==> src/rtl/seg7_pkg.sv <==
// Shared types and constants for the eight-digit seven-segment scan driver.
// Segment patterns are active-low {g,f,e,d,c,b,a}.
package seg7_pkg;

  typedef enum logic [1:0] {IDLE, LOAD, SCAN} scan_state_t;

  localparam int NUM_DIGITS = 8;
  localparam logic [6:0] SEG_OFF = 7'h7F;

  // Entry n is the pattern for nibble n; the first element listed is nibble F.
  localparam logic [15:0][6:0] SEG_LUT = {
    7'h0E, 7'h06, 7'h21, 7'h46, 7'h03, 7'h08, 7'h10, 7'h00,
    7'h78, 7'h02, 7'h12, 7'h19, 7'h30, 7'h24, 7'h79, 7'h40
  };

endpackage

==> src/rtl/hex_to_7seg.sv <==
// Combinational hex nibble to active-low seven-segment decoder.
module hex_to_7seg
  import seg7_pkg::*;
(
  input  logic [3:0] nibble,
  output logic [6:0] seg
);

  assign seg = SEG_LUT[nibble];

endmodule

==> src/rtl/seg7_scan_driver.sv <==
// Time-multiplexed eight-digit common-anode display driver with per-frame
// snapshot, leading-zero blanking and per-digit decimal points.
module seg7_scan_driver
  import seg7_pkg::*;
#(
  parameter int REFRESH_DIV = 100_000
) (
  input  logic                  clk,
  input  logic                  reset,
  input  logic                  enable,
  input  logic [31:0]           value,
  input  logic                  blank_lz,
  input  logic [NUM_DIGITS-1:0] dp_mask,
  output logic [NUM_DIGITS-1:0] anodes,
  output logic [6:0]            segments,
  output logic                  dp,
  output logic                  frame_done
);

  localparam int CNT_W = $clog2(REFRESH_DIV);
  localparam logic [CNT_W-1:0] CNT_LAST = CNT_W'(REFRESH_DIV - 1);

  scan_state_t           state;
  logic [CNT_W-1:0]      cnt;
  logic [2:0]            idx;
  logic [31:0]           value_snap;
  logic [NUM_DIGITS-1:0] dp_snap;
  logic                  blz_snap;

  logic [NUM_DIGITS-1:0] upper_zero;
  logic [NUM_DIGITS-1:0] blank_vec;
  logic [3:0]            nib;
  logic [6:0]            dec_seg;
  logic                  tc;
  logic                  blank_cur;
  logic                  dp_cur;

  assign tc = (cnt == CNT_LAST);

  // upper_zero[i]: snapshot nibbles i..7 are all zero
  always_comb begin
    upper_zero = '0;
    upper_zero[7] = (value_snap[31:28] == 4'h0);
    for (int i = 6; i >= 0; i--) begin
      upper_zero[i] = upper_zero[i+1] && (value_snap[i*4 +: 4] == 4'h0);
    end
  end

  assign blank_vec = {upper_zero[7:1] & {7{blz_snap}}, 1'b0};
  assign nib       = value_snap[{idx, 2'b00} +: 4];
  assign blank_cur = blank_vec[idx];
  assign dp_cur    = dp_snap[idx];

  hex_to_7seg u_dec (
    .nibble (nib),
    .seg    (dec_seg)
  );

  always_ff @(posedge clk) begin
    if (reset) begin
      state      <= IDLE;
      cnt        <= '0;
      idx        <= '0;
      value_snap <= '0;
      dp_snap    <= '0;
      blz_snap   <= 1'b0;
    end else if (!enable) begin
      state <= IDLE;
    end else begin
      case (state)
        IDLE: state <= LOAD;
        LOAD: begin
          value_snap <= value;
          dp_snap    <= dp_mask;
          blz_snap   <= blank_lz;
          cnt        <= '0;
          idx        <= '0;
          state      <= SCAN;
        end
        SCAN: begin
          if (tc) begin
            cnt <= '0;
            if (idx == 3'd7) state <= LOAD;
            else             idx   <= idx + 3'd1;
          end else begin
            cnt <= cnt + CNT_W'(1);
          end
        end
        default: state <= IDLE;
      endcase
    end
  end

  // Output register: drives the digit selected by the current state/idx
  always_ff @(posedge clk) begin
    if (reset) begin
      anodes     <= 8'hFF;
      segments   <= SEG_OFF;
      dp         <= 1'b1;
      frame_done <= 1'b0;
    end else begin
      frame_done <= enable && (state == SCAN) && tc && (idx == 3'd7);
      if (state == SCAN) begin
        segments <= blank_cur ? SEG_OFF : dec_seg;
        dp       <= ~dp_cur;
        anodes   <= (blank_cur && !dp_cur) ? 8'hFF : ~(8'h01 << idx);
      end else begin
        anodes   <= 8'hFF;
        segments <= SEG_OFF;
        dp       <= 1'b1;
      end
    end
  end

endmodule
==> config.mk <==
export PLATFORM = asap7
export DESIGN_NAME = seg7_scan_driver
export DESIGN_NICKNAME = d
export VERILOG_FILES = /design/src/rtl/seg7_pkg.sv /design/src/rtl/hex_to_7seg.sv /design/src/rtl/seg7_scan_driver.sv
export SDC_FILE = /design/constraint.sdc
export NUM_CORES = 1
export LEC_CHECK = 0
export BUFFER_PORTS_ARGS = -buffer_cell BUFx4_ASAP7_75t_R
export CAP_MARGIN = 20
export CORE_MARGIN = 1
export CORE_UTILIZATION = 58
export CORNER = BC
export CTS_BUF_LIST = BUFx16f_ASAP7_75t_R
export DETAILED_ROUTE_END_ITERATION = 16
export PLACE_DENSITY = 0.91
export SYNTH_ARGS = -nofsm -noshare
export SYNTH_HDL_FRONTEND = slang
export SYNTH_HIERARCHICAL = 1
export SYNTH_MINIMUM_KEEP_SIZE = 0
export SYNTH_SLANG_ARGS = --single-unit
==> constraint.sdc <==
# times in ps, capacitances in fF
create_clock -name clk -period 300 [get_ports clk]
set_clock_uncertainty 15 [all_clocks]
set_input_delay 30 -clock clk [delete_from_list [all_inputs] [get_ports clk]]
set_output_delay 30 -clock clk [all_outputs]
set_load 2 [all_outputs]
==> metrics.yaml, run 1 <==
run_status:
  status: "finished clean"
detailed_routing:
  dr.pass1.iters: 4
  drt-initial-drc-count: 145
  via_per_inst: 7.29
  wl_um: 1110
  ant_nets: 0
  vias: 4209
  route.detailed.drc: 0
  routedWlPerCell_um: 1.92
hold_path:
  hp-class: "in2reg"
  hold_depth: 2
  hold_path_startpoint: "dp_mask[0]"
  hold-path-endpoint: "dp_snap[0]"
cells_and_area:
  syn2layout_area_growth_pct: 17.9
  utilization_pct: 70.9
  nNetsFinal: 544
  diodes: 0
  layout-drive-gt1-share_pct: 42.2
  post-route-cell-area_um2: 68.9
critical_path:
  r2r_slack_ps: 8
  cp_max_fo: 14
  cp-end-kind: "flip-flop"
  path_class: "reg2reg"
  r2r_start: "idx[1]"
  arrival_ps: 308
  required_ps: 316
  startpoint_type: "flip-flop"
  r2r-end: "segments[4]"
  r2r_cells: 10
sta:
  hold_violations: 0
  fmax_mhz: 3420
  grt_setup_unrepaired: "no"
  slew_viol_final: 0
  worst_pin_slew_ps: 76.9
  finalSetupViolCount: 0
  post-route-min-period_ps: 292
  hold_ws_ps: 2.23
  maxSlewHeadroom_pct: 76.0
  post-route-period-util_pct: 97.4
  tns_ps: 0
floorplan:
  start_util_pct: 60.2
  die_y_um: 12.0
  pin_count: 61
  die_width_um: 12.0
  die-area_um2: 145
  core_um2: 97.1
  fp-row-count: 36
clocking:
  htreeDepth: 3
  clkTransAtPathRegs_ps: 10
  cts.sink_count: 80
  cts-root-buf: "BUFx16f"
  cts_setup_buffers: 0
  clk_path_buf_depth: 2
  cts_buffers: 9
  tritoncts: "built"
  insertion_delay_ps: 38
placement:
  place_congestion: 0.565
  place_area_um2: 65.1
  dp_hpwl_um: 815
  portBuffers: 60
logic_synthesis:
  syn_inst: 448
  synth_comb_area_leader: "simple AND/OR/NAND/NOR gates"
  synth_compound_area_share_pct: 25.0
  yosysSeqAreaShare_pct: 39.9
  synth_flop_cell: "DFFHQNx1"
  ys_seq_elements: 80
  synth_xor_area_share_pct: 1.65
  synthAdderAreaFrac_pct: 0.225
  ys_types: 38
  yosys_warnings: 33
  avgSynthCellArea_um2: 0.130
  synth_fp_nets: 492
  async_flop_share_pct: 0
  syn_area_um2: 58.4
  synthSimpleGateAreaFrac_pct: 25.8
global_routing:
  grtUsageTotal_pct: 9.63
  grt_max_degree: 38
  grt_pass1_wl_um: 1840
  grt_overflow_total: 0
  grt_pass1_vias: 4043
power:
  irDropWorstVdd_uv: 7300
  p_total_w: 0.00104
  leakage_nw: 48.6
  p_per_area_mw_per_mm2: 15100
job:
  maxCapViolCount: 0
## state kept, by name (all words and copies together), names as in the netlist
name        cells
idx             3
value_snap     32
anodes          8
segments        7
blz_snap        1
frame_done      1
dp_snap         8
state           2
dp              1
cnt            17
## power breakdown
group / leakage, nW / switching [W] / internal [W]
combinational: 32.6 / 0.0000504 / 0.0000667
sequential: 12.5 / 0.0000128 / 0.000423
clock: 3.51 / 0.000178 / 0.000310
total: 48.6 / 0.000242 / 0.000799
## worst max path at each step
| stage | start | to | slack, ps | cells after the start |
|---|---|---|---|---|
| final | idx[1] | segments[4] | 8 | 10 |
| after global placement | idx[1] | segments[4] | 21 | 10 |
| after detailed placement | idx[1] | segments[4] | 14 | 10 |
| after global routing | idx[1] | segments[4] | 3 | 10 |
| after CTS | idx[1] | segments[4] | 11 | 10 |
| after floorplan | idx[0] | segments[4] | 13 | 11 |
## cell type report
class	count	area, µm²
sequential	80	23.3
tap	72	2.10
inverter	42	1.92
fill	460	28.2
timing repair buffer	71	7.17
clock inverter	6	0.394
clock buffer	10	3.21
multi-input combinational	296	30.8
## cell usage in the layout (no fill, tap or decap), types with 10 or more instances in the layout
master / instances
AO21x1: 29
AND3x1: 13
OR2x2: 22
NAND2x1: 50
INVx1: 42
OR3x1: 17
BUFx4: 60
AND2x2: 22
NOR2x1: 10
DFFHQNx1: 80
BUFx16f: 10
OR4x1: 10
OA21x2: 11
OA211x2: 49
## cells in the mapped netlist, types with 2 or more instances
| master | number | share of area, % |
|---|---|---|
| AND2x2 | 22 | 3.3 |
| AND3x1 | 13 | 1.9 |
| AND4x1 | 7 | 1.2 |
| AND5x1 | 4 | 0.80 |
| AO211x2 | 3 | 1.2 |
| AO21x1 | 29 | 4.3 |
| AO22x1 | 4 | 0.90 |
| AOI211x1 | 3 | 0.90 |
| AOI21x1 | 7 | 1.4 |
| BUFx2 | 26 | 3.2 |
| BUFx6f | 3 | 0.75 |
| DFFHQNx1 | 80 | 40 |
| INVx1 | 40 | 3.0 |
| NAND2x1 | 50 | 7.5 |
| NOR2x1 | 10 | 1.5 |
| OA211x2 | 49 | 9.8 |
| OA21x2 | 11 | 1.9 |
| OA222x2 | 2 | 0.60 |
| OA22x2 | 4 | 1.0 |
| OAI21x1 | 6 | 1.2 |
| OAI22x1 | 3 | 0.75 |
| OR2x2 | 22 | 3.3 |
| OR3x1 | 18 | 2.7 |
| OR3x4 | 2 | 0.45 |
| OR4x1 | 10 | 1.7 |
| OR5x1 | 4 | 0.80 |
| XNOR2x2 | 2 | 0.55 |
| XOR2x2 | 4 | 1.1 |
## critical path, stage by stage (launching register included)
cell	delay [ps]
DFFHQNx1	46
BUFx3	28
OR2x2	32
OA22x2	23
OA211x2	26
AOI21x1	24
INVx2	15
AND2x2	21
AO21x1	16
AO22x1	19
OR2x2	16
## logic make-up after synthesis
group,Yosys count
AO/OA/AOI/OAI,125
XOR/XNOR,6
adder cells (fa/ha/maj),1
buffers and inverters,72
flip-flops,80
AND/OR/NAND/NOR,164
## metal layers
layer	track usage, %	share of wire, %	routed length, µm	vias up
M1	-	-	-	1674
M2	21.2	36	398	2210
M3	19.1	50	551	264
M4	2.31	9.0	100	61
M5	4.49	5.0	55	0
M6	0	0	0	0
M7	0	0	0	-
## timing repair
item	CTS	global route
resized for setup	0	0
endpoints found under the hold margin	9	0
hold buffers	2	0
## through the flow
| step | setup slack, ps | std cells |
|---|---|---|
| finish | 7.89 | 577 |
| floorplan | 12.6 | 448 |
| detailed placement | 14.1 | 559 |
| global placement | 21.2 | 559 |
| global route | 2.69 | 577 |
| CTS | 11.0 | 577 |
Power figures use the tool's default switching activity.
==> inputs of run 2 (changes only) <==
--- a/config.mk
+++ b/config.mk
@@ -8,11 +8,11 @@
 export BUFFER_PORTS_ARGS = -buffer_cell BUFx4_ASAP7_75t_R
 export CAP_MARGIN = 20
 export CORE_MARGIN = 1
-export CORE_UTILIZATION = 58
+export CORE_UTILIZATION = 40
 export CORNER = BC
 export CTS_BUF_LIST = BUFx16f_ASAP7_75t_R
 export DETAILED_ROUTE_END_ITERATION = 16
-export PLACE_DENSITY = 0.91
+export PLACE_DENSITY = 0.7
 export SYNTH_ARGS = -nofsm -noshare
 export SYNTH_HDL_FRONTEND = slang
 export SYNTH_HIERARCHICAL = 1
==> run 2 against run 1 <==
Against the previous run: flip-flop and latch count stayed put; die area up 37%; critical path depth stayed put; hold slack lost 0.50 ps; critical path type unchanged; critical endpoint is now segments[6]; largest cell class unchanged; largest power group unchanged.
==> metrics.yaml, run 2 (synthesis results as in run 1) <==
sta:
  post-route-min-period_ps: 285
  maxSlewHeadroom_pct: 76.2
  worst_pin_slew_ps: 76.2
  hold_ws_ps: 1.73
  slew_viol_final: 0
  grt_setup_unrepaired: "no"
  fmax_mhz: 3510
  finalSetupViolCount: 0
  tns_ps: 0
  post-route-period-util_pct: 95.0
  hold_violations: 0
detailed_routing:
  ant_nets: 0
  wl_m2_um: 393
  dr.pass1.iters: 4
  via_per_inst: 6.97
  m4WireLength_um: 80
  m3WireLength_um: 586
  drt-initial-drc-count: 70
  vias: 4139
  wl_um: 1100
  routedWlPerCell_um: 1.86
  route.detailed.drc: 0
cells_and_area:
  top_regs: "value_snap x32, cnt x17"
  final_common_cell: "DFFHQNx1"
  diodes: 0
  ff_latch_area_um2: 23.3
  layout-drive-gt1-share_pct: 42.7
  largest_reg_flops: 32
  syn2layout_area_growth_pct: 19.3
  fillers: 677
  nNetsFinal: 545
  final_cell_mix: "DFFHQNx1, BUFx4, NAND2x1"
  regMostFlops: "value_snap"
  multi_input_area_um2: 30.8
power:
  p_int_w: 0.000826
  leakage_nw: 48.9
  netSwitchingFraction_pct: 22.4
  irDropWorstVdd_uv: 5290
  p_switching_w: 0.000238
  combPwrFrac_pct: 11.0
  seq_power_share_pct: 40.9
  clkPwrFrac_pct: 48.2
  p_per_area_mw_per_mm2: 15300
hold_path:
  hp-class: "in2reg"
  hold-path-endpoint: "value_snap[28]"
  hold_depth: 2
  hold_path_startpoint: "value[28]"
critical_path:
  cp_max_fo: 11
  path_class: "reg2reg"
  r2r-end: "segments[6]"
  r2r_slack_ps: 15
  startpoint_type: "flip-flop"
  required_ps: 314
  r2r_cells: 10
  cp-end-kind: "flip-flop"
  arrival_ps: 299
  r2r_start: "idx[0]"
floorplan:
  core_um2: 143
  start_util_pct: 40.8
  die_width_um: 14.1
  die_y_um: 14.1
  fp-row-count: 44
  die-area_um2: 198
  pin_count: 61
clocking:
  cts.sink_count: 80
  insertion_delay_ps: 39
  ctsResizeCount: 0
  clk_path_buf_depth: 2
  tritoncts: "built"
  cts_buffers: 9
  htreeDepth: 3
  cts-root-buf: "BUFx16f"
  clkTransAtPathRegs_ps: 9
global_routing:
  grtUsageTotal_pct: 7.17
  grt_pass1_wl_um: 1800
  grt_pass1_vias: 3927
  top_usage_layer: "M3"
  grt_overflow_total: 0
  use_m2_pct: 14.1
  grtUsagem3_pct: 15.4
  grt_max_degree: 43
  use_m4_pct: 2.77
run_status:
  status: "finished clean"
placement:
  portBuffers: 60
  dp_hpwl_um: 832
  place_congestion: 0.562
job:
  maxCapViolCount: 0
## run 2: worst max-delay path by stage
stage	startpoint	end	slack (ps)	depth (start not counted)
after floorplan	idx[0]	segments[4]	13	11
after global placement	idx[0]	segments[6]	24	10
after detailed placement	idx[0]	segments[6]	16	10
after CTS	idx[0]	segments[6]	17	10
after global routing	idx[0]	segments[6]	7	10
final	idx[0]	segments[6]	15	10
## run 2: metrics by stage
step                power (W)  util [%]  cells  area (µm²)  setup WS (ps)
finish                0.00106      48.7    594        69.7           14.9
global route          0.00109      48.7    594        69.7           6.88
CTS                   0.00107      48.6    591        69.5           17.0
detailed placement   0.000560      45.8    573        65.5           15.6
global placement     0.000560      45.8    573        65.5           23.5
floorplan            0.000533         -    448        58.4           12.6
## run 2: timing repair
item                       4_1_cts  5_1_grt
hold endpoints to repair         9        3
setup buffers                    0        0
hold buffers                     2        3
setup endpoints to repair        0        0
## run 2: worst max-delay path, stage by stage, from the launching register on
cell	delay (ps)
DFFHQNx1	49
INVx1	26
NAND2x1	39
OA222x2	32
NAND2x1	6
OA21x2	24
INVx1	15
AND3x1	25
AO21x1	14
AO21x1	13
OR2x2	14
## run 2: cell type report
type / count / share of cell area, %
clock buffer: 11 / 5.06
clock inverter: 5 / 0.439
inverter: 42 / 2.76
multi-input combinational: 296 / 44.1
sequential: 80 / 33.5
tap: 88 / 3.68
timing repair buffer: 72 / 10.4
## run 2: layer usage
| metal | part of all wire, % | vias up |
|---|---|---|
| M7 | 0 | - |
| M3 | 53 | 202 |
| M5 | 3.9 | 0 |
| M2 | 36 | 2209 |
| M1 | - | 1676 |
| M4 | 7.2 | 52 |
| M6 | 0 | 0 |
## run 2: power groups by stage
stage | sequential, W | combinational [W] | clock (W)
6_report | 0.000435 | 0.000117 | 0.000512
3_5_place_dp | 0.000445 | 0.000115 | 0
5_1_grt | 0.000435 | 0.000122 | 0.000529
3_3_place_gp | 0.000446 | 0.000114 | 0
4_1_cts | 0.000436 | 0.000116 | 0.000517
2_1_floorplan | 0.000442 | 0.0000913 | 0
==> inputs of run 3 (changes only) <==
--- a/config.mk
+++ b/config.mk
@@ -13,6 +13,7 @@
 export CTS_BUF_LIST = BUFx16f_ASAP7_75t_R
 export DETAILED_ROUTE_END_ITERATION = 16
 export PLACE_DENSITY = 0.7
+export SLEW_MARGIN = 5
 export SYNTH_ARGS = -nofsm -noshare
 export SYNTH_HDL_FRONTEND = slang
 export SYNTH_HIERARCHICAL = 1
==> constraint.sdc (replaced) <==
# times in ps, capacitances in fF
create_clock -name clk -period 295 [get_ports clk]
set_clock_uncertainty 15 [all_clocks]
set_input_delay 29.5 -clock clk [delete_from_list [all_inputs] [get_ports clk]]
set_output_delay 29.5 -clock clk [all_outputs]
set_load 2 [all_outputs]
==> run 3 against run 2 <==
Against the previous run: non-clock buffer count increased by 2; cell count rose by 0.17%; hold slack improved by 0.56 ps; fmax grew 2.7%; critical path depth did not move; first-iteration DRC count increased by 66%; total power down 4.4%; largest power group unchanged; highest routed layer unchanged.
==> metrics.yaml, run 3 (synthesis results as in run 1) <==
run_status:
  status: "finished clean"
placement:
  dp.cells: 574
  place_congestion: 0.535
  dp_hpwl_um: 838
  portBuffers: 60
  place_area_um2: 65.6
clocking:
  ctsResizeCount: 0
  clk_path_buf_depth: 2
  insertion_delay_ps: 38
  tritoncts: "built"
  clkTransAtPathRegs_ps: 9
  cts.sink_count: 80
  cts_buffers: 9
  htreeDepth: 3
  cts-root-buf: "BUFx16f"
critical_path:
  required_ps: 311
  arrival_ps: 293
  path_class: "reg2reg"
  r2r_cells: 10
  startpoint_type: "flip-flop"
  cp-end-kind: "flip-flop"
  cp_max_fo: 20
cells_and_area:
  largest_reg_flops: 32
  fillers: 705
  layout-drive-gt1-share_pct: 42.6
  nNetsFinal: 547
  diodes: 0
  post-route-cell-area_um2: 69.3
  regMostFlops: "value_snap"
  top_regs: "value_snap x32, cnt x17"
  final_cell_mix: "DFFHQNx1, BUFx4, NAND2x1"
  finalNonFillerCells: 595
  syn2layout_area_growth_pct: 18.6
  final_common_cell: "DFFHQNx1"
global_routing:
  grt_max_degree: 43
  grt_pass1_vias: 3962
  grt_pass1_wl_um: 1850
  grt_overflow_total: 0
  grtUsageTotal_pct: 7.28
detailed_routing:
  ant_nets: 0
  m3WireLength_um: 598
  routedWlPerCell_um: 1.87
  wl_um: 1120
  m4WireLength_um: 77
  vias: 4062
  wl_m2_um: 397
  dr.pass1.iters: 3
  via_per_inst: 6.83
  drt-initial-drc-count: 116
  route.detailed.drc: 0
sta:
  slew_viol_final: 0
  hold_ws_ps: 2.28
  fmax_mhz: 3600
  worst_pin_slew_ps: 76.4
  grt_setup_unrepaired: "no"
  finalSetupViolCount: 0
  post-route-period-util_pct: 94.1
  hold_violations: 0
  post-route-min-period_ps: 278
  tns_ps: 0
  maxSlewHeadroom_pct: 76.1
power:
  leakage_nw: 48.4
  irDropWorstVdd_uv: 4230
  p_per_area_mw_per_mm2: 14700
  p_total_w: 0.00102
floorplan:
  die-area_um2: 198
  fp-row-count: 44
  start_util_pct: 40.8
  die_y_um: 14.1
  core_um2: 143
  die_width_um: 14.1
  pin_count: 61
job:
  maxCapViolCount: 0
hold_path:
  hp-class: "in2reg"
  hold_depth: 2
run 3: cell types whose count changed in the layout (fill, tap and decap cells not counted):
| cell | previous run | this run |
|---|---|---|
| BUFx16f | 11 | 9 |
| BUFx2 | 5 | 6 |
| BUFx3 | 4 | 5 |
| INVx1 | 40 | 41 |
| INVx2 | 5 | 4 |
| INVx3 | 1 | 2 |
run 3: area by class of cell:
class                      count  area [µm²]  area share (%)
inverter                      42        1.92            2.78
sequential                    80        23.3            33.7
multi-input combinational    296        30.8            44.4
clock buffer                   9        2.89            4.17
timing repair buffer          74        7.44            10.7
clock inverter                 6       0.365           0.526
tap                           88        2.57            3.70
run 3: through the flow:
stage | setup slack, ps | util, %
3_3_place_gp | 26.2 | 45.8
2_1_floorplan | 7.63 | -
5_1_grt | 8.84 | 48.4
6_report | 17.4 | 48.4
3_5_place_dp | 22.5 | 45.8
4_1_cts | 20.3 | 48.2
run 3: final timing paths:
check / start / to / slack, ps
min reg2reg: cnt[12] / cnt[12] / 34
max: idx[1] / segments[4] / 17
max reg2reg: idx[1] / segments[4] / 17
min: dp_mask[4] / dp_snap[4] / 2
run 3: what timing repair did:
action | 4_1_cts | 5_1_grt
hold buffers | 2 | 4
setup buffers | 0 | 0
endpoints found under the hold margin | 9 | 4
endpoints found under the setup margin | 0 | 0
run 3: critical path, stage by stage, from the launching register on:
cell and delay (ps):
DFFHQNx1 39, BUFx6f 23, OR2x2 30, OA22x2 23, OA211x2 26, AOI21x1 25, INVx2 15, AND2x2 21
AO21x1 16, AO22x1 18, OR2x2 16
run 3: report_power, final:
part	switching [W]	internal (W)
clock	0.000171	0.000283
combinational	0.0000513	0.0000684
sequential	0.0000127	0.000430
run 3: layer usage:
metal  track usage, %  up-vias  part of all wire (%)
M7                  0        -                     0
M5               2.32        0                   3.8
M1                  -     1679                     -
M6                  0        0                     0
M4               2.89       52                   6.9
M2               14.3     2148                    36
M3               15.7      183                    54
